This run uses the IHP SG13G2 PDK with a modified .lib file. The gates' delay, capacitance and power values were changed, so the results differ from those of the original IHP SG13G2. The other PDK files (.lef, .gds, wire RC) are unchanged.

`src/rtl/mul_issue_ctrl.sv`:
```
// mul_issue_ctrl: issues RV32M multiply requests to an iterative 32x32 multiplier and
// returns the selected product word, with a one-entry product cache and a zero fast path.
module mul_issue_ctrl #(
    parameter int TIMEOUT_CYCLES = 64,
    parameter bit CACHE_EN       = 1'b1
) (
    input  logic        clk,
    input  logic        rst,
    input  logic        req_valid,
    output logic        req_ready,
    input  logic [2:0]  req_funct3,
    input  logic [31:0] req_op_a,
    input  logic [31:0] req_op_b,
    input  logic [4:0]  req_rd,
    input  logic        flush,
    output logic [31:0] mul_rs1,
    output logic [31:0] mul_rs2,
    output logic        mul_rs1_signed,
    output logic        mul_rs2_signed,
    output logic        mul_start,
    input  logic [63:0] mul_result,
    input  logic        mul_valid,
    input  logic        mul_busy,
    output logic        resp_valid,
    input  logic        resp_ready,
    output logic [31:0] resp_data,
    output logic [4:0]  resp_rd,
    output logic        resp_err
);

    typedef enum logic [2:0] {
        S_IDLE, S_START, S_WAIT_BUSY, S_WAIT_DONE, S_RESP, S_DRAIN
    } state_t;

    localparam int CNT_W = $clog2(TIMEOUT_CYCLES + 1);

    state_t           state, state_nxt;
    logic [CNT_W-1:0] tmo_cnt;
    logic             busy_seen;
    logic             is_mul_q;

    logic             c_vld;
    logic [31:0]      c_a, c_b;
    logic             c_sa, c_sb;
    logic [63:0]      c_prod;

    logic req_is_mul, req_rs1_s, req_rs2_s, req_illegal, req_zero, req_hit, req_fast;
    logic accept, mul_done, tmo_hit;

    function automatic logic [31:0] sel_word(input logic [63:0] prod, input logic is_mul);
        return is_mul ? prod[31:0] : prod[63:32];
    endfunction

    always_comb begin
        req_is_mul  = (req_funct3 == 3'b000);
        req_rs1_s   = (req_funct3[1:0] != 2'b11);
        req_rs2_s   = ~req_funct3[1];
        req_illegal = req_funct3[2];
        req_zero    = (req_op_a == 32'd0) || (req_op_b == 32'd0);
        // The low product word is the same for any signedness, so MUL ignores it on a hit.
        req_hit     = CACHE_EN && c_vld && (req_op_a == c_a) && (req_op_b == c_b)
                      && (req_is_mul || ((req_rs1_s == c_sa) && (req_rs2_s == c_sb)));
        req_fast    = req_illegal || req_zero || req_hit;
        accept      = (state == S_IDLE) && req_valid && !flush;
        mul_done    = mul_valid && !mul_busy;
        tmo_hit     = (tmo_cnt >= CNT_W'(TIMEOUT_CYCLES - 1));
    end

    always_ff @(posedge clk) begin
        if (!rst) state <= S_IDLE;
        else      state <= state_nxt;
    end

    always_comb begin
        state_nxt = state;
        case (state)
            S_IDLE: begin
                if (accept) state_nxt = req_fast ? S_RESP : S_START;
            end
            S_START: begin
                state_nxt = flush ? S_DRAIN : S_WAIT_BUSY;
            end
            S_WAIT_BUSY: begin
                // A stale mul_valid from the previous op is ignored until busy is seen.
                if (flush)         state_nxt = S_DRAIN;
                else if (mul_busy) state_nxt = S_WAIT_DONE;
                else if (tmo_hit)  state_nxt = S_RESP;
            end
            S_WAIT_DONE: begin
                if (mul_done)     state_nxt = flush ? S_IDLE : S_RESP;
                else if (flush)   state_nxt = S_DRAIN;
                else if (tmo_hit) state_nxt = S_RESP;
            end
            S_RESP: begin
                if (flush || resp_ready) state_nxt = S_IDLE;
            end
            S_DRAIN: begin
                if ((busy_seen && mul_done) || tmo_hit) state_nxt = S_IDLE;
            end
            default: state_nxt = S_IDLE;
        endcase
    end

    always_comb begin
        req_ready  = rst && (state == S_IDLE);
        mul_start  = (state == S_START);
        resp_valid = (state == S_RESP);
    end

    always_ff @(posedge clk) begin
        if (!rst) begin
            tmo_cnt        <= '0;
            busy_seen      <= 1'b0;
            is_mul_q       <= 1'b0;
            mul_rs1        <= 32'd0;
            mul_rs2        <= 32'd0;
            mul_rs1_signed <= 1'b0;
            mul_rs2_signed <= 1'b0;
            resp_data      <= 32'd0;
            resp_rd        <= 5'd0;
            resp_err       <= 1'b0;
            c_vld          <= 1'b0;
            c_a            <= 32'd0;
            c_b            <= 32'd0;
            c_sa           <= 1'b0;
            c_sb           <= 1'b0;
            c_prod         <= 64'd0;
        end else begin
            if (state == S_WAIT_BUSY || state == S_WAIT_DONE || state == S_DRAIN)
                tmo_cnt <= tmo_cnt + CNT_W'(1);
            else
                tmo_cnt <= '0;

            if (state == S_IDLE) busy_seen <= 1'b0;
            else if (mul_busy)   busy_seen <= 1'b1;

            if (accept) begin
                resp_rd  <= req_rd;
                is_mul_q <= req_is_mul;
                if (req_illegal) begin
                    resp_data <= 32'd0;
                    resp_err  <= 1'b1;
                end else if (req_zero) begin
                    resp_data <= 32'd0;
                    resp_err  <= 1'b0;
                end else if (req_hit) begin
                    resp_data <= sel_word(c_prod, req_is_mul);
                    resp_err  <= 1'b0;
                end else begin
                    // Operands stay here untouched until the next START, covering DRAIN too.
                    mul_rs1        <= req_op_a;
                    mul_rs2        <= req_op_b;
                    mul_rs1_signed <= req_rs1_s;
                    mul_rs2_signed <= req_rs2_s;
                end
            end

            if (state == S_WAIT_DONE && mul_done && !flush) begin
                resp_data <= sel_word(mul_result, is_mul_q);
                resp_err  <= 1'b0;
                if (CACHE_EN) begin
                    c_vld  <= 1'b1;
                    c_a    <= mul_rs1;
                    c_b    <= mul_rs2;
                    c_sa   <= mul_rs1_signed;
                    c_sb   <= mul_rs2_signed;
                    c_prod <= mul_result;
                end
            end else if ((state == S_WAIT_BUSY || state == S_WAIT_DONE) && state_nxt == S_RESP) begin
                resp_data <= 32'd0;
                resp_err  <= 1'b1;
            end

            if (flush) c_vld <= 1'b0;
        end
    end

endmodule

```
`config.mk`:
```
export PLATFORM = ihp-sg13g2
export DESIGN_NAME = mul_issue_ctrl
export DESIGN_NICKNAME = d
export VERILOG_FILES = /design/src/rtl/mul_issue_ctrl.sv
export SDC_FILE = /design/constraint.sdc
export NUM_CORES = 1
export LEC_CHECK = 0
export ABC_CLOCK_PERIOD_IN_PS = 1600
export BUFFER_PORTS_ARGS = -buffer_cell sg13g2_buf_2
export CAP_MARGIN = 20
export CORE_MARGIN = 18
export CORE_UTILIZATION = 30
export DETAILED_ROUTE_END_ITERATION = 16
export LIB_FILES = /design/modified/sg13g2_stdcell_typ_1p20V_25C.lib
export PLACE_DENSITY = 0.53
export SYNTH_ARGS = -nofsm -noshare
export SYNTH_HDL_FRONTEND = slang
export SYNTH_SLANG_ARGS = --single-unit
```
`constraint.sdc`:
```
create_clock -name clk -period 1.6 [get_ports clk]
set_clock_uncertainty 0.05 [all_clocks]
set_input_delay 0 -clock clk [delete_from_list [all_inputs] [get_ports clk]]
set_output_delay 0 -clock clk [all_outputs]
set_load 0.03 [all_outputs]
```
`ihp-sg13g2_excerpts/config.mk`:
```
# Excerpt of ihp-sg13g2/config.mk
# The design's config.mk overrides what is set with ?=.
export DONT_USE_CELLS += \
sg13g2_lgcp_1 \
sg13g2_sighold \
sg13g2_slgcp_1 \
sg13g2_dfrbp_2
export CORE_MARGIN ?= 17.5
export PLACE_DENSITY ?= 0.65
export MIN_ROUTING_LAYER    ?= Metal2
export MAX_ROUTING_LAYER    ?= Metal5
```
`ihp-sg13g2_excerpts/tech.lef`:
```
# Excerpt of ihp-sg13g2/lef/sg13g2_tech.lef
LAYER Metal1
  TYPE ROUTING ;
  DIRECTION HORIZONTAL ;
  PITCH 0.42 ;
  WIDTH 0.16 ;
END Metal1
LAYER Metal2
  TYPE ROUTING ;
  DIRECTION VERTICAL ;
  PITCH 0.48 ;
  WIDTH 0.20 ;
END Metal2
LAYER Metal3
  TYPE ROUTING ;
  DIRECTION HORIZONTAL ;
  PITCH 0.42 ;
  WIDTH 0.20 ;
END Metal3
LAYER Metal4
  TYPE ROUTING ;
  DIRECTION VERTICAL ;
  PITCH 0.48 ;
  WIDTH 0.20 ;
END Metal4
LAYER Metal5
  TYPE ROUTING ;
  DIRECTION HORIZONTAL ;
  PITCH 0.42 ;
  WIDTH 0.20 ;
END Metal5
# Excerpt of ihp-sg13g2/lef/sg13g2_stdcell.lef
SITE CoreSite
  CLASS CORE ;
  SIZE 0.48 BY 3.78 ;
END CoreSite
```
`ihp-sg13g2_excerpts/setRC.tcl`:
```
# Excerpt of ihp-sg13g2/setRC.tcl
# Resistance in kohm and capacitance in pF, per um of wire. Final timing uses extracted values instead.
set_layer_rc -layer Metal2 -resistance 2.53519E-03 -capacitance 1.69121E-04
set_layer_rc -layer Metal3 -resistance 1.54329E-03 -capacitance 1.82832E-04
set_layer_rc -layer Metal4 -resistance 6.31424E-04 -capacitance 1.66454E-04
set_layer_rc -layer Metal5 -resistance 6.84051E-04 -capacitance 8.57431E-05
set_wire_rc -signal -resistance 2.07259E-03 -capacitance 1.73072E-04
set_wire_rc -clock -resistance 2.48603E-03 -capacitance 1.44812E-04
```
`ihp-sg13g2_excerpts/modified/cells.lib`:
```
/* modified .lib (not the original values) */
/* An excerpt, not the whole library; the values are the modified ones that the flow read. Cells:
   for some kinds of gate, the type with the most total area after synthesis (run 1). It also covers
   part of the worst setup path after layout (run 1). Delay tables are given for some arcs of that
   path, cut to the rows and columns near its slews and loads. Of an arc's conditions, only those
   that set its delay on the path are kept. Further tables are examples, with their first few index
   points only. Other cells, attributes and tables are omitted. */
/* /design/modified/sg13g2_stdcell_typ_1p20V_25C.lib (modified) */
library (sg13g2_stdcell_typ_1p20V_25C) {
  delay_model : table_lookup;
  capacitive_load_unit (1,pf);
  leakage_power_unit : "1pW";
  time_unit : "1ns";
  voltage_unit : "1V";
  nom_voltage : 1.2;
  power_lut_template (POWER_7x7ds1) {
    variable_1 : input_transition_time;
    variable_2 : total_output_net_capacitance;
  }
  lu_table_template (TIMING_DELAY_7x7ds1) {
    variable_1 : input_net_transition;
    variable_2 : total_output_net_capacitance;
  }
  power_lut_template (passive_POWER_7x1ds1) {
    variable_1 : input_transition_time;
  }
  cell (sg13g2_a21oi_1) {
    area : 9.072;
    cell_leakage_power : 65.2519;
    pin (Y) {
      direction : "output";
      function : "!((A1*A2)+B1)";
      timing () {
        related_pin : "A1";
        timing_sense : negative_unate;
        timing_type : combinational;
        cell_rise (TIMING_DELAY_7x7ds1) {
          index_1 ("0.0186, 0.0966, 0.174");
          index_2 ("0.001, 0.0234");
          values ( \
            "0.0361209, 0.137601", \
            "0.0559388, 0.162595", \
            "0.0667872, 0.183608" \
          );
        }
      }
    }
    pin (A1) {
      direction : "input";
      capacitance : 0.00259197;
    }
    pin (A2) {
      direction : "input";
      capacitance : 0.00262256;
    }
    pin (B1) {
      direction : "input";
      capacitance : 0.00247533;
    }
  }
  cell (sg13g2_and2_1) {
    area : 9.072;
    cell_leakage_power : 68.805;
    pin (X) {
      direction : "output";
      function : "(A*B)";
      timing () {
        related_pin : "B";
        timing_sense : positive_unate;
        timing_type : combinational;
        cell_fall (TIMING_DELAY_7x7ds1) {
          index_1 ("0.0186, 0.0966, 0.174");
          index_2 ("0.001, 0.0234");
          values ( \
            "0.0565292, 0.108528", \
            "0.0895766, 0.142616", \
            "0.111193, 0.165472" \
          );
        }
      }
    }
    pin (A) {
      direction : "input";
      capacitance : 0.00213575;
    }
    pin (B) {
      direction : "input";
      capacitance : 0.00213034;
    }
  }
  cell (sg13g2_buf_1) {
    area : 7.2576;
    cell_leakage_power : 68.3965;
    pin (X) {
      direction : "output";
      function : "A";
    }
    pin (A) {
      direction : "input";
      capacitance : 0.002535;
    }
  }
  cell (sg13g2_buf_16) {
    area : 45.36;
    pin (X) {
      direction : "output";
      function : "A";
      timing () {
        related_pin : "A";
        timing_sense : positive_unate;
        timing_type : combinational;
        cell_rise (TIMING_DELAY_7x7ds1) {
          index_1 ("0.0186, 0.0966, 0.174");
          index_2 ("0.001, 0.3744");
          values ( \
            "0.057089, 0.132541", \
            "0.0954822, 0.172152", \
            "0.120387, 0.199112" \
          );
        }
      }
    }
    pin (A) {
      direction : "input";
      capacitance : 0.0190959;
    }
  }
  cell (sg13g2_dfrbpq_1) {
    area : 48.9888;
    cell_leakage_power : 377.782;
    pin (Q) {
      direction : "output";
      function : "IQ";
      timing () {
        related_pin : "CLK";
        timing_sense : non_unate;
        timing_type : rising_edge;
        cell_rise (TIMING_DELAY_7x7ds1) {
          index_1 ("0.0186, 0.0966, 0.174");
          index_2 ("0.001, 0.0234");
          values ( \
            "0.165691, 0.234849", \
            "0.205516, 0.275284", \
            "0.232725, 0.302365" \
          );
        }
      }
    }
    pin (CLK) {
      direction : "input";
      capacitance : 0.00293586;
      internal_power () {
        rise_power (passive_POWER_7x1ds1) {
          index_1 ("0.0186, 0.0966");
          values ( \
            "0.0171225, 0.0165238" \
          );
        }
      }
    }
    pin (D) {
      direction : "input";
      capacitance : 0.0015048;
    }
    pin (RESET_B) {
      direction : "input";
      capacitance : 0.00539186;
    }
    ff (IQ,IQN) {
      clear : "RESET_B'";
      clocked_on : "CLK";
      next_state : "D";
    }
  }
  cell (sg13g2_inv_1) {
    area : 5.4432;
    cell_leakage_power : 46.6224;
    pin (Y) {
      direction : "output";
      function : "!(A)";
      timing () {
        related_pin : "A";
        timing_sense : negative_unate;
        timing_type : combinational;
        cell_rise (TIMING_DELAY_7x7ds1) {
          index_1 ("0.0186, 0.0966, 0.174");
          index_2 ("0.001, 0.0234");
          values ( \
            "0.0187139, 0.0772562", \
            "0.0362484, 0.115915", \
            "0.045008, 0.146537" \
          );
        }
      }
    }
    pin (A) {
      direction : "input";
      capacitance : 0.00243733;
    }
  }
  cell (sg13g2_mux2_1) {
    area : 18.144;
    cell_leakage_power : 142.877;
    pin (X) {
      direction : "output";
      function : "(!S*A0)+(S*A1)";
      internal_power () {
        related_pin : "S";
        rise_power (POWER_7x7ds1) {
          index_1 ("0.0186, 0.0966, 0.174");
          index_2 ("0.001, 0.0234");
          values ( \
            "0.0106198, 0.0110651", \
            "0.010513, 0.0109357", \
            "0.0104764, 0.0108163" \
          );
        }
      }
    }
    pin (A0) {
      direction : "input";
      capacitance : 0.00250249;
    }
    pin (A1) {
      direction : "input";
      capacitance : 0.00259615;
    }
    pin (S) {
      direction : "input";
      capacitance : 0.00454528;
    }
  }
  cell (sg13g2_mux2_2) {
    area : 19.9584;
    pin (X) {
      direction : "output";
      function : "(!S*A0)+(S*A1)";
      timing () {
        related_pin : "S";
        timing_sense : negative_unate;
        timing_type : combinational;
        when : "(A0 * !A1)";
        cell_fall (TIMING_DELAY_7x7ds1) {
          index_1 ("0.0186, 0.0966");
          index_2 ("0.001, 0.0468, 0.078");
          values ( \
            "0.139165, 0.207542, 0.240633", \
            "0.168186, 0.236782, 0.269703" \
          );
        }
      }
    }
    pin (A0) {
      direction : "input";
      capacitance : 0.00249487;
    }
    pin (A1) {
      direction : "input";
      capacitance : 0.00258774;
    }
    pin (S) {
      direction : "input";
      capacitance : 0.00453796;
    }
  }
  cell (sg13g2_nand2_1) {
    area : 7.2576;
    pin (Y) {
      direction : "output";
      function : "!(A*B)";
      timing () {
        related_pin : "B";
        timing_sense : negative_unate;
        timing_type : combinational;
        cell_fall (TIMING_DELAY_7x7ds1) {
          index_1 ("0.0186, 0.0966");
          index_2 ("0.001, 0.0234");
          values ( \
            "0.030503, 0.111512", \
            "0.0519341, 0.143602" \
          );
        }
      }
    }
    pin (A) {
      direction : "input";
      capacitance : 0.00239532;
    }
    pin (B) {
      direction : "input";
      capacitance : 0.00247184;
    }
  }
  cell (sg13g2_nand2b_1) {
    area : 9.072;
    cell_leakage_power : 110.611;
    pin (Y) {
      direction : "output";
      function : "!(!A_N*B)";
      internal_power () {
        related_pin : "B";
        rise_power (POWER_7x7ds1) {
          index_1 ("0.0186, 0.0966, 0.174");
          index_2 ("0.001, 0.0234, 0.039");
          values ( \
            "0.00275006, 0.00295616, 0.0029209", \
            "0.00255532, 0.00277861, 0.00281113", \
            "0.00273083, 0.00269739, 0.00274666" \
          );
        }
      }
    }
    pin (A_N) {
      direction : "input";
      capacitance : 0.00186101;
    }
    pin (B) {
      direction : "input";
      capacitance : 0.00251106;
    }
  }
  cell (sg13g2_nor4_1) {
    area : 10.8864;
    cell_leakage_power : 71.8285;
    pin (Y) {
      direction : "output";
      function : "!(A+B+C+D)";
    }
    pin (A) {
      direction : "input";
      capacitance : 0.00259847;
    }
    pin (B) {
      direction : "input";
      capacitance : 0.00261261;
    }
    pin (C) {
      direction : "input";
      capacitance : 0.00258593;
    }
    pin (D) {
      direction : "input";
      capacitance : 0.00246435;
    }
  }
  cell (sg13g2_nor4_2) {
    area : 21.7728;
    pin (Y) {
      direction : "output";
      function : "!(A+B+C+D)";
      timing () {
        related_pin : "A";
        timing_sense : negative_unate;
        timing_type : combinational;
        cell_rise (TIMING_DELAY_7x7ds1) {
          index_1 ("0.174, 0.3294");
          index_2 ("0.001, 0.0468");
          values ( \
            "0.154847, 0.435971", \
            "0.177696, 0.470634" \
          );
        }
      }
    }
    pin (A) {
      direction : "input";
      capacitance : 0.00501023;
    }
    pin (B) {
      direction : "input";
      capacitance : 0.00497393;
    }
    pin (C) {
      direction : "input";
      capacitance : 0.00493469;
    }
    pin (D) {
      direction : "input";
      capacitance : 0.00481455;
    }
  }
  cell (sg13g2_o21ai_1) {
    area : 9.072;
    cell_leakage_power : 91.1808;
    pin (Y) {
      direction : "output";
      function : "!((A1+A2)*B1)";
      timing () {
        related_pin : "A2";
        timing_sense : negative_unate;
        timing_type : combinational;
        cell_rise (TIMING_DELAY_7x7ds1) {
          index_1 ("0.0186, 0.0966");
          index_2 ("0.001, 0.0234, 0.039");
          values ( \
            "0.0771986, 0.2856, 0.427332", \
            "0.116025, 0.332629, 0.474825" \
          );
        }
      }
    }
    pin (A1) {
      direction : "input";
      capacitance : 0.00269724;
    }
    pin (A2) {
      direction : "input";
      capacitance : 0.00267248;
    }
    pin (B1) {
      direction : "input";
      capacitance : 0.0025677;
    }
  }
  cell (sg13g2_or3_1) {
    area : 12.7008;
    cell_leakage_power : 65.8384;
    pin (X) {
      direction : "output";
      function : "(A+B+C)";
    }
    pin (A) {
      direction : "input";
      capacitance : 0.0022051;
    }
    pin (B) {
      direction : "input";
      capacitance : 0.00214849;
    }
    pin (C) {
      direction : "input";
      capacitance : 0.00204262;
    }
  }
  cell (sg13g2_or4_1) {
    area : 14.5152;
    pin (X) {
      direction : "output";
      function : "(A+B+C+D)";
      timing () {
        related_pin : "C";
        timing_sense : positive_unate;
        timing_type : combinational;
        cell_fall (TIMING_DELAY_7x7ds1) {
          index_1 ("0.0186, 0.0966");
          index_2 ("0.001, 0.0234, 0.039");
          values ( \
            "0.172888, 0.262992, 0.306459", \
            "0.19954, 0.290309, 0.333599" \
          );
        }
      }
    }
    pin (A) {
      direction : "input";
      capacitance : 0.00219967;
    }
    pin (B) {
      direction : "input";
      capacitance : 0.00212258;
    }
    pin (C) {
      direction : "input";
      capacitance : 0.00209473;
    }
    pin (D) {
      direction : "input";
      capacitance : 0.00202495;
    }
  }
  cell (sg13g2_tiehi) {
    area : 7.2576;
    cell_leakage_power : 29.033;
    pin (L_HI) {
      direction : "output";
      function : "1";
    }
  }
  cell (sg13g2_xor2_1) {
    area : 14.5152;
    cell_leakage_power : 94.2567;
    pin (X) {
      direction : "output";
      function : "(A^B)";
      timing () {
        related_pin : "B";
        timing_sense : non_unate;
        timing_type : combinational;
        cell_fall (TIMING_DELAY_7x7ds1) {
          index_1 ("0.0186, 0.0966");
          index_2 ("0.001, 0.0234");
          values ( \
            "0.048024, 0.165006", \
            "0.0841475, 0.21664" \
          );
        }
      }
    }
    pin (A) {
      direction : "input";
      capacitance : 0.00488348;
    }
    pin (B) {
      direction : "input";
      capacitance : 0.00436527;
    }
  }
}
```
Results with the modified .lib:
==> Word-level counts from Yosys, hierarchy flattened <==
Index checks and enable logic that the tools add are counted.
{ "totals": {"ff_bits": 247, "wordCells": 97, "output_inout_bits": 107} }
{ "classes": {"mux": 25, "n_lt_le_gt_ge": 1, "bitwise": 5, "n_addsub": 1, "reduce_logical": 37, "eq_ne": 11} }
{ "op_table": {"columns": ["op", "n"], "rows": [
  ["$mux 32", 8],
  ["$eq 32x32->1", 2],
  ["$logic_not 32->1", 2],
  ["$mux 3", 11],
  ["$pmux 3 s6", 1],
  ["$logic_and 1x1->1", 12],
  ["$eq 3x3->1 const B", 3],
  ["$logic_or 1x1->1", 8],
  ["$add 7x1->7 const B", 1],
  ["$ge 7x6->1 const B", 1],
  ["$eq 3x2->1 const B", 2],
  ["$logic_not 3->1", 2],
  ["$reduce_and 2->1", 3],
  ["$reduce_or 2->1", 3],
  ["$mux 1", 5],
  ["$not 1->1", 5],
  ["$reduce_bool 5->1", 1],
  ["$reduce_and 4->1", 1],
  ["$reduce_bool 4->1", 1],
  ["$eq 3x1->1 const B", 1],
  ["$reduce_bool 3->1", 1],
  ["$eq 1x1->1", 2],
  ["$logic_not 1->1", 2],
  ["$ne 2x2->1 const B", 1],
  ["$reduce_bool 2->1", 1]
]} }

==> Longest topological paths before layout <==
Gate-level depths: netlist (run 1).
{ "logic_depth": {"depth_word": 13, "depth_mapped": 13} }

==> Least setup slack after synthesis (run 1) <==
Ideal clock, no wire load.
{ "synth_timing": {"path_kind": "register -> register", "from": "register c_a[0]", "to": "register mul_rs1[23]", "required_ps": 1426, "n_path_buf": 4, "period_less_slack_ps": 1661, "t_arrival_ps": 1487, "path_slack_ps": -61, "path_stages_with_launch": 13, "setup_ps": 124, "cell_sequence": "dfrbpq_1 > xor2_1 > nor4_2 > nand4_1 > or4_1 > o21ai_1 > buf_2 > or2_2 > buf_8 > buf_16 > buf_16 > mux2_1 > and2_1"} }
{ "synth_via": {"elab_chain_len": 6} }
{ "synth_rtl": {"columns": ["item", "line", "text"], "rows": [
  ["start: declaration", "43", "logic [31:0] c_a, c_b;"],
  ["start signal: assignment", "163", "c_a <= mul_rs1;"],
  ["$eq 32x32->1", "61", "req_hit = CACHE_EN && c_vld && (req_op_a == c_a) && (req_op_b == c_b)"],
  ["$logic_and 1x1->1 (2 in a row)", "61", null],
  ["$logic_and 1x1->1", "62", "&& (req_is_mul || ((req_rs1_s == c_sa) && (req_rs2_s == c_sb)));"],
  ["$not 1->1 (no source line)", null, null],
  ["$reduce_and 4->1 (no source line)", null, null],
  ["end signal: assignment", "151", "mul_rs1 <= req_op_a;"],
  ["end: declaration", "16", "output logic [31:0] mul_rs1,"]
]} }
No other way between the ends.
A chain may end at the register's enable or synchronous reset.

==> Worst setup path after layout (run 1) <==
{ "layout_timing": {"from": "register c_a[24]", "to": "register mul_rs1[27]"} }
The elaborated chain is that of the path after synthesis.

==> Cells and area after synthesis (run 1), for the excerpt's cell types <==
{ "synth_cell_usage": {"columns": ["cell", "n", "total_area_um2"], "rows": [
  ["dfrbpq_1", 247, 12100.2],
  ["mux2_1", 117, 2122.8],
  ["nand2b_1", 164, 1487.8],
  ["nand2_1", 184, 1335.4],
  ["a21oi_1", 145, 1315.4],
  ["and2_1", 71, 644.1],
  ["buf_1", 80, 580.6],
  ["xor2_1", 32, 464.5],
  ["or3_1", 32, 406.4],
  ["o21ai_1", 43, 390.1],
  ["nor4_1", 25, 272.2],
  ["mux2_2", 10, 199.6],
  ["buf_16", 2, 90.7],
  ["inv_1", 12, 65.3],
  ["nor4_2", 3, 65.3],
  ["or4_1", 2, 29.0],
  ["tiehi", 1, 7.3],
  ["types not in the excerpt (16)", 183, 2234.1],
  ["all cells", 1353, 23810.9]
]} }

==> Cell delays on the worst setup path of the routed design (run 1) <==
With extracted wires. A load is pins plus wire; the timer also models wire resistance, so a delay can differ from the table's value at that load.
{ "layout_path_start": {"path_kind": "register -> register", "launch_clk_at_ns": 0.2776} }
{ "layout_arcs": {"columns": ["cell", "pins", "edges", "input_wire_delay_ns", "input_slew_ns", "fanout", "load_pF", "cell_delay_ns"], "rows": [
  ["dfrbpq_1", "CLK->Q", "rise->rise", 0.0000, 0.0246, 2, 0.0116, 0.2016],
  ["xor2_1", "B->X", "rise->fall", 0.0002, 0.0597, 1, 0.0230, 0.1896],
  ["nor4_2", "A->Y", "fall->rise", 0.0007, 0.1827, 1, 0.0057, 0.1849],
  ["buf_2", "A->X", "rise->rise", 0.0001, 0.1291, 1, 0.0042, 0.1110],
  ["nand2_1", "B->Y", "rise->fall", 0.0000, 0.0266, 1, 0.0124, 0.0744],
  ["or4_1", "C->X", "fall->fall", 0.0002, 0.0720, 1, 0.0070, 0.2152],
  ["o21ai_1", "A2->Y", "fall->rise", 0.0001, 0.0555, 1, 0.0072, 0.1541],
  ["buf_2", "A->X", "rise->rise", 0.0001, 0.1420, 3, 0.0136, 0.1300],
  ["or2_2", "B->X", "rise->rise", 0.0001, 0.0434, 4, 0.0448, 0.1488],
  ["buf_8", "A->X", "rise->rise", 0.0009, 0.1049, 8, 0.1060, 0.1393],
  ["buf_16", "A->X", "rise->rise", 0.0018, 0.0679, 8, 0.0476, 0.0908],
  ["mux2_2", "S->X", "rise->fall", 0.0003, 0.0279, 1, 0.0044, 0.1477],
  ["and2_1", "B->X", "fall->fall", 0.0000, 0.0339, 1, 0.0028, 0.0672]
]} }
{ "layout_capture": {"t_arrival_ns": 2.1366, "required_ns": 1.7106, "path_slack_ns": -0.4259} }

Results with the modified .lib:
==> flow_summary.yaml, run 1 <==
run_status:
  status: "finished with violations"
  violations: "negative setup slack"
global_routing:
  grt_pass1_wl_um: 92500
  gr-total-overflow: 0
  antenna_found_initial: 0
  grt_max_degree: 9
  track_usage_pct: 7.93
  first_global_vias: 12500
synth:
  syn-cell-area_mm2: 0.0238
  ys_types: 33
  ys_warn_count: 1
  synth_seq_cells: 247
  synth_top_area_cell: "dfrbpq_1"
  yosysTopAreaCellShare_pct: 50.8
  yosysSeqAreaShare_pct: 50.8
  synth_area_leaders: "dfrbpq_1 (51%), mux2_1 (8.9%), nand2b_1 (6.2%), nand2_1 (5.6%), a21oi_1 (5.5%)"
  synthCells: 1353
  syn_area_per_cell_um2: 17.6
  synth_ff_type: "dfrbpq_1"
job:
  cap_violations: 0
clock_tree:
  htree_levels: 3
  cts_buffers: 40
  clkTransAtPathRegs_ns: 0.03
  cts_tree: "done"
  clk_latency_ns: 0.28
  clock-root-buffer: "buf_16"
  clock_sinks: 247
  clockBufferDepth: 3
detailed_routing:
  drc: 0
  ant_nets: 0
  vias_per_cell: 5.41
  firstDrtPassIters: 5
  drt_iter0_drc: 439
  wl_um: 62100
  vias: 11800
  wl_per_cell_um: 28.4
placed_design:
  dp_slack_ns: -0.547
  place.gp.congestion: 0.549
  io_buffers: 249
  hpwl_um: 48600
  placed_area_mm2: 0.0293
  place_inst: 2003
setup_path:
  cpLargestDelayFamily: "simple AND/OR/NAND/NOR gates"
  cp_max_fo: 8
  crit_top_cell: "buf_2"
  worstSetupPathType: "reg2reg"
  crit_path_cell_trace: "xor2_1 > nor4_2 > buf_2 > nand2_1 > or4_1 > o21ai_1 > buf_2 > or2_2 > buf_8 > buf_16 > mux2_2 > and2_1"
  endpoint_kind: "flip-flop"
  arrival_ns: 2.14
  slowest_delay_ns: 0.22
  crit_slowest_cell: "or4_1"
  worst-path-buf-inv: 4
  start_kind: "flip-flop"
  worstPathRequired_ns: 1.71
floorplan:
  num_rows: 74
  fp.dieH_um: 318
  io_pins: 250
  core_area_mm2: 0.0787
  initial_core_util_pct: 30.3
  chipWidth_um: 318
  die-area_mm2: 0.101
  taps: 0
sta:
  period_share_pct: 127
  whs_ns: 0.0413
  hold_viol_final: 0
  relSlewSlack_pct: 83.3
  tightest_slew_ns: 0.418
  finalSetupViolCount: 101
  fmax_ghz: 0.494
  drv_fanout: 0
  postLayoutSetupSlackWorst_ns: -0.426
  rsz0062_at_grt: "yes"
  drv_slew: 0
  layout_min_cycle_time_ns: 2.03
layout:
  n_fill_cell: 4828
  final_common_cell: "buf_2"
  area_delta_synth_final_pct: 41.9
  drive_above_1_share_pct: 18.6
  layout.nets: 2331
  fin_area_mm2: 0.0338
  final_cell_mix: "buf_2 (292), tiehi (247), dfrbpq_1 (246)"
  n_antenna_cell: 0
  finalNonFillerCells: 2188
  post-route-util_pct: 42.9
worst_hold_path:
  min_path_type: "in2reg"
power_and_ir_drop:
  p_per_area_mw_per_mm2: 649
  vdd_drop_max_mv: 25.0
  p_leak_nw: 1580
-- stage by stage --
step | TNS, ns | total power [mW]
finish | -38.88 | 21.9
global route | -51.87 | 22.4
CTS | -42.02 | 22.0
detailed placement | -51.20 | 14.5
global placement | -56.76 | 14.5
floorplan | -1.58 | 14.0
-- synth_stat cells, types with 3 or more instances --
| library cell | number |
|---|---|
| buf_8 | 15 |
| and2_1 | 71 |
| nor4_2 | 3 |
| nand2b_1 | 164 |
| a21oi_1 | 145 |
| o21ai_1 | 43 |
| dfrbpq_1 | 247 |
| buf_1 | 80 |
| mux2_2 | 10 |
| nor4_1 | 25 |
| xor2_1 | 32 |
| mux2_1 | 117 |
| a221oi_1 | 34 |
| nor3_1 | 9 |
| or3_1 | 32 |
| nand4_1 | 20 |
| xnor2_1 | 15 |
| nand2_1 | 184 |
| buf_2 | 12 |
| nor2_1 | 18 |
| inv_1 | 12 |
| a22oi_1 | 34 |
| nor2b_1 | 11 |
| nand3_1 | 5 |
-- sequential cells by signal, indices dropped and copies added, names as in the netlist, 3 cells and up --
name	count
tmo_cnt	7
c_prod	64
mul_rs2	32
c_a	32
c_b	32
state	3
resp_data	32
resp_rd	5
mul_rs1	32
-- kinds of logic (layout without fill, tap and decap cells) --
group / count (synthesis) / after routing / share of synthesized area, %
buffers and inverters: 121 / 710 / 5.04
other: 1 / 247 / 0.0305
flip-flops: 247 / 247 / 50.8
multiplexers: 127 / 127 / 9.75
XOR/XNOR: 47 / 47 / 2.87
AND/OR/NAND/NOR: 552 / 552 / 20.6
AO/OA/AOI/OAI: 258 / 258 / 10.9
-- tightest hold or removal path, cell delays in order --
cell    delay (ns)
buf_2         0.09
buf_1         0.08
mux2_2        0.11
and2_1        0.06
-- area by class of cell --
cell class / count / area [µm²] / share of cell area, %
Sequential cell: 247 / 12100 / 35.8
Inverter: 12 / 65.3 / 0.193
Tie cell: 247 / 1790 / 5.31
Timing Repair Buffer: 656 / 7360 / 21.8
Clock buffer: 42 / 1870 / 5.53
Multi-Input combinational cell: 984 / 10600 / 31.4
-- routing by layer --
| layer | global-route usage [%] | up-vias | routed length, µm |
|---|---|---|---|
| Metal1 | - | 6316 | - |
| Metal2 | 19.2 | 5381 | 32700 |
| Metal3 | 13.1 | 141 | 28400 |
| Metal4 | 0.0463 | 0 | 1010 |
| Metal5 | 0 | - | 0 |
-- what timing repair did --
item	CTS	global route
setup buffers	6	5
gates resized for setup	24	17
hold endpoints to repair	165	0
hold buffers	134	0
endpoints found under the setup margin	162	193
pin swaps	8	10
gates cloned	0	0
-- final timing paths --
kind,endpoint,start,cells after the start,slack [ns]
worst max-delay path,mul_rs1[27]$_SDFFE_PN0P_,c_a[24]$_SDFFE_PN0P_,12,-0.43
worst max register to register,mul_rs1[27]$_SDFFE_PN0P_,c_a[24]$_SDFFE_PN0P_,12,-0.43
worst min register to register,resp_rd[2]$_SDFFE_PN0P_,resp_rd[2]$_SDFFE_PN0P_,2,0.24
worst min-delay path,mul_rs2[31]$_SDFFE_PN0P_,req_op_b[31],4,0.04
-- power by group --
part	switching, mW	internal, mW	total [mW]
combinational	0.606	0.873	1.48
clock	2.10	5.09	7.19
sequential	0.0639	13.2	13.3
No activity file was read; power rests on OpenSTA's default activity.
==> inputs of run 2 (changes only) <==
CELL_PAD_IN_SITES_DETAIL_PLACEMENT = 1   (was default)
CELL_PAD_IN_SITES_GLOBAL_PLACEMENT = 1   (was default)
PLACE_DENSITY = 0.63   (was 0.53)
Results with the modified .lib:
==> run 2 against run 1 <==
Compared with the run above:
- power shrank 0.12%
- setup slack gained 0.047 ns
- wire length grew 5.6%
- critical endpoint is now mul_rs2[11]$_SDFFE_PN0P_
- the flow still finishes with violations (negative setup slack)
- largest power group unchanged
- via count grew 1.4%
==> flow_summary.yaml, run 2 (synthesized netlist as in run 1, its figures left out) <==
detailed_routing:
  firstDrtPassIters: 5
  dr_wl_metal4_um: 949
  metal3_length_um: 29900
  wl_per_cell_um: 29.8
  wl_um: 65600
  ant_nets: 0
  vias: 12000
  metal2Wirelength_um: 34700
  drt_iter0_drc: 525
  drc: 0
  top_layer: "Metal5"
  vias_per_cell: 5.45
layout:
  final_common_cell: "buf_2"
  drive_above_1_share_pct: 18.3
  area_delta_synth_final_pct: 42.0
  final_cell_mix: "buf_2 (291), tiehi (247), dfrbpq_1 (245)"
  post-route-util_pct: 43.0
  top_register: "c_prod"
  n_antenna_cell: 0
  fin_area_mm2: 0.0338
  layout.nets: 2346
  n_fill_cell: 5409
  largest_reg_flops: 64
run_status:
  violations: "negative setup slack"
  status: "finished with violations"
setup_path:
  cp_max_fo: 7
  slowest_delay_ns: 0.22
  crit_slowest_cell: "or4_1"
  arrival_ns: 2.08
  worstSetupPathType: "reg2reg"
  worstPathRequired_ns: 1.70
  endpoint_kind: "flip-flop"
  cpLargestDelayFamily: "simple AND/OR/NAND/NOR gates"
  crit_top_cell: "buf_8"
  worst-path-buf-inv: 4
  crit_path_cell_trace: "xor2_1 > buf_4 > nor4_2 > nand2_1 > or4_1 > o21ai_1 > buf_2 > or2_2 > buf_8 > buf_8 > mux2_1 > and2_1"
  start_kind: "flip-flop"
clock_tree:
  clock_sinks: 247
  cts_tree: "done"
  clockBufferDepth: 3
  clock-root-buffer: "buf_16"
  clkTransAtPathRegs_ns: 0.03
  clk_latency_ns: 0.28
  htree_levels: 3
  cts_buffers: 40
floorplan:
  fp.dieH_um: 318
  initial_core_util_pct: 30.3
  die-area_mm2: 0.101
  chipWidth_um: 318
  num_rows: 74
  io_pins: 250
  core_area_mm2: 0.0787
  taps: 0
sta:
  layout_min_cycle_time_ns: 1.98
  postLayoutSetupSlackWorst_ns: -0.379
  rsz0062_at_grt: "yes"
  period_share_pct: 124
  hold_viol_final: 0
  finalSetupViolCount: 101
  whs_ns: 0.0495
  fmax_ghz: 0.505
  drv_fanout: 0
  drv_slew: 0
  relSlewSlack_pct: 83.8
  tightest_slew_ns: 0.406
job:
  cap_violations: 0
global_routing:
  track_usage_pct: 8.37
  grt_pass1_wl_um: 97600
  grt_max_degree: 9
  first_global_vias: 13200
  gr-total-overflow: 0
  antenna_found_initial: 0
placed_design:
  placed_area_mm2: 0.0295
  place.gp.congestion: 0.541
  hpwl_um: 51800
  io_buffers: 249
power_and_ir_drop:
  p_per_area_mw_per_mm2: 648
  p_leak_nw: 1490
  finalPower_mw: 21.9
  vdd_drop_max_mv: 13.2
worst_hold_path:
  min_path_type: "in2reg"
[run 2: cell types whose count changed in the layout (fill, tap and decap cells not counted), moves of 2 or more]
cell,previous run,this run
buf_1,186,208
nand2_2,2,0
a21oi_2,4,2
dlygate4sd3_1,134,128
nand2_1,182,184
a21oi_1,141,143
[run 2: cell type report]
cell class / count / area, µm² / area share [%]
clock buffer: 42 / 1870 / 5.53
multi-input combinational: 984 / 10600 / 31.3
tie: 247 / 1790 / 5.30
inverter: 12 / 65.3 / 0.193
timing repair buffer: 671 / 7400 / 21.9
sequential: 247 / 12100 / 35.8
[run 2: power breakdown]
part / internal, mW / total [mW] / switching [mW]
clock: 5.09 / 7.17 / 2.08
combinational: 0.855 / 1.47 / 0.613
sequential: 13.2 / 13.3 / 0.0654
[run 2: worst paths after layout]
check | slack (ns) | start | cells after the start | endpoint
max | -0.38 | c_b[25]$_SDFFE_PN0P_ | 12 | mul_rs2[11]$_SDFFE_PN0P_
min | 0.05 | resp_ready | 5 | state[2]$_SDFF_PN0_
max reg2reg | -0.38 | c_b[25]$_SDFFE_PN0P_ | 12 | mul_rs2[11]$_SDFFE_PN0P_
min reg2reg | 0.24 | c_prod[56]$_SDFFE_PN0P_ | 2 | c_prod[56]$_SDFFE_PN0P_
[run 2: timing repair]
item                                   in CTS  in global routing
pin swaps                                  11                 11
setup buffers                               3                  5
hold buffers                              128                  0
gates resized for setup                    16                 20
endpoints found under the hold margin     160                  0
setup endpoints to repair                 113                119
[run 2: metrics by stage]
| step | setup TNS [ns] | instances | setup WS, ns |
|---|---|---|---|
| after floorplan | -1.58 | 1599 | -0.0607 |
| after global placement | -50.33 | 2027 | -0.539 |
| after detailed placement | -50.70 | 2028 | -0.547 |
| after CTS | -33.55 | 2198 | -0.379 |
| after global routing | -45.98 | 2203 | -0.506 |
| final | -33.00 | 2203 | -0.379 |
[run 2: worst register-to-register path, stage delays in order (launching register included)]
cell	delay, ns
dfrbpq_2	0.19
xor2_1	0.13
buf_4	0.11
nor4_2	0.21
nand2_1	0.08
or4_1	0.22
o21ai_1	0.12
buf_2	0.13
or2_2	0.15
buf_8	0.13
buf_8	0.10
mux2_1	0.14
and2_1	0.09
[run 2: routing by layer]
metal   track usage, %  vias up
Metal1               -     6329
Metal2            20.2     5532
Metal3            13.8      135
Metal4          0.0337        4
Metal5               0        -
==> inputs of run 3 (changes only) <==
CORE_UTILIZATION = 41   (was 30)
HOLD_SLACK_MARGIN = 0.08   (was default)
PLACE_DENSITY = 0.81   (was 0.63)
Results with the modified .lib:
==> run 3 against run 2 <==
Compared with the run above:
- the flow still finishes with violations (negative setup slack)
- worst hold slack gained 0.15 ns
- fmax down 9.5%
- final area is 0.60% higher
- global-route usage grew 3.9 points
- non-clock buffer count grew 10
- register-to-register slack worse by 0.21 ns
- critical path depth did not move
- power shrank 2.3%
- combinational power is 9% higher
- via count up 8.3%
- wire length grew 12%
==> flow_summary.yaml, run 3 (synthesized netlist as in run 1, its figures left out) <==
clock_tree:
  clkTransAtPathRegs_ns: 0.03
  cts_buffers: 40
  htree_levels: 3
  clock_sinks: 247
  clock-root-buffer: "buf_8"
  clockBufferDepth: 3
  clk_latency_ns: 0.32
  cts_tree: "done"
detailed_routing:
  vias_per_cell: 5.87
  metal2Wirelength_um: 40200
  metal3_length_um: 29500
  vias: 13000
  dr_wl_metal4_um: 3540
  wl_um: 73300
  drt_iter0_drc: 845
  firstDrtPassIters: 5
  ant_nets: 0
  wl_per_cell_um: 33.1
  drc: 0
setup_path:
  worst-path-buf-inv: 4
  crit_path_cell_trace: "xor2_1 > nor4_2 > buf_2 > nand2_2 > or4_1 > o21ai_1 > buf_2 > or2_2 > buf_8 > buf_16 > mux2_2 > and2_1"
  worstPathRequired_ns: 1.75
  endpoint_kind: "flip-flop"
  crit_slowest_cell: "nor4_2"
  worstSetupPathType: "reg2reg"
  crit_top_cell: "buf_2"
  slowest_delay_ns: 0.22
  cp_max_fo: 8
  arrival_ns: 2.33
  start_kind: "flip-flop"
  cpLargestDelayFamily: "simple AND/OR/NAND/NOR gates"
layout:
  layout.nets: 2356
  n_fill_cell: 3696
  final_cell_mix: "buf_2 (288), tiehi (247), dfrbpq_1 (246)"
  largest_reg_flops: 64
  final_common_cell: "buf_2"
  top_register: "c_prod"
  area_delta_synth_final_pct: 42.8
  fin_area_mm2: 0.0340
  n_antenna_cell: 0
  finalNonFillerCells: 2213
  drive_above_1_share_pct: 18.4
sta:
  relSlewSlack_pct: 84.1
  period_share_pct: 137
  rsz0062_at_grt: "yes"
  finalSetupViolCount: 101
  hold_viol_final: 0
  postLayoutSetupSlackWorst_ns: -0.588
  drv_slew: 0
  fmax_ghz: 0.457
  layout_min_cycle_time_ns: 2.19
  tightest_slew_ns: 0.399
  drv_fanout: 0
power_and_ir_drop:
  clockPowerShare_pct: 30.5
  pwr-share-comb_pct: 7.5
  vdd_drop_max_mv: 13.0
  p_leak_nw: 805
  p_int_mw: 18.6
  switching_share_pct: 12.8
  switchingPower_mw: 2.75
  p_per_area_mw_per_mm2: 629
  seqPwrFrac_pct: 62.0
placed_design:
  placed_area_mm2: 0.0293
  place.gp.congestion: 0.544
  place_inst: 2016
  hpwl_um: 51500
  io_buffers: 249
floorplan:
  initial_core_util_pct: 41.6
  chipWidth_um: 277
  fp.dieH_um: 277
  io_pins: 250
  taps: 0
  num_rows: 63
  die-area_mm2: 0.0767
  core_area_mm2: 0.0573
global_routing:
  gr-total-overflow: 0
  first_global_vias: 13500
  antenna_found_initial: 0
  grt_max_degree: 9
  track_usage_pct: 12.3
  grt_pass1_wl_um: 108000
job:
  cap_violations: 0
run_status:
  violations: "negative setup slack"
  status: "finished with violations"
worst_hold_path:
  min_path_type: "in2reg"
-- run 3: path summary, 6_finish.rpt --
kind,from,end,slack [ns],cells past startpoint
worst min register to register,c_prod[58]$_SDFFE_PN0P_,c_prod[58]$_SDFFE_PN0P_,0.24,2
worst max-delay path,c_b[25]$_SDFFE_PN0P_,mul_rs1[0]$_SDFFE_PN0P_,-0.59,12
worst min-delay path,req_rd[2],resp_rd[2]$_SDFFE_PN0P_,0.20,4
worst max register to register,c_b[25]$_SDFFE_PN0P_,mul_rs1[0]$_SDFFE_PN0P_,-0.59,12
-- run 3: power by group through the flow --
stage	Sequential [mW]	Clock [mW]	Combinational, mW
finish	13.3	6.53	1.60
global route	13.3	6.77	1.68
CTS	13.3	6.52	1.49
detailed placement	13.4	0	1.15
global placement	13.4	0	1.12
floorplan	13.4	0	0.554
-- run 3: worst reg2reg max path, stage by stage, from the launching register on --
cell and delay, ns:
dfrbpq_2 0.20, xor2_1 0.19, nor4_2 0.22, buf_2 0.14, nand2_2 0.04, or4_1 0.20, o21ai_1 0.20, buf_2 0.16
or2_2 0.20, buf_8 0.14, buf_16 0.09, mux2_2 0.15, and2_1 0.08
-- run 3: layout make-up --
type / instances / area [µm²] / area share [%]
flip-flops and latches: 247 / 12100 / 35.6
multi-input cells: 984 / 10600 / 31.1
repair buffers: 681 / 7780 / 22.9
tie cells: 247 / 1790 / 5.27
clock buffers: 42 / 1670 / 4.92
inverters: 12 / 65.3 / 0.192
-- run 3: what timing repair did --
item                                    in CTS  in global routing
hold endpoints to repair                   175                  0
pin swaps                                   16                 11
setup buffers                                7                  5
hold buffers                               143                  0
endpoints found under the setup margin     122                131
resized for setup                           37                 34
-- run 3: stage by stage --
stage	hold WS, ns	TNS (ns)	power (mW)	setup WS, ns	util [%]
2_1_floorplan	0.0115	-1.58	14.0	-0.0607	-
3_3_place_gp	0.110	-37.89	14.5	-0.430	51.1
3_5_place_dp	0.117	-36.71	14.5	-0.434	51.1
4_1_cts	0.143	-31.41	21.3	-0.353	58.9
5_1_grt	0.164	-60.64	21.7	-0.641	59.4
6_report	0.198	-55.03	21.4	-0.588	59.4
-- run 3: layer usage --
layer / global-route usage, % / share of wire, % / up-vias
Metal1: - / - / 6368
Metal2: 32.4 / 55 / 6179
Metal3: 17.6 / 40 / 436
Metal4: 0.739 / 4.8 / 11
Metal5: 0 / 0.11 / -
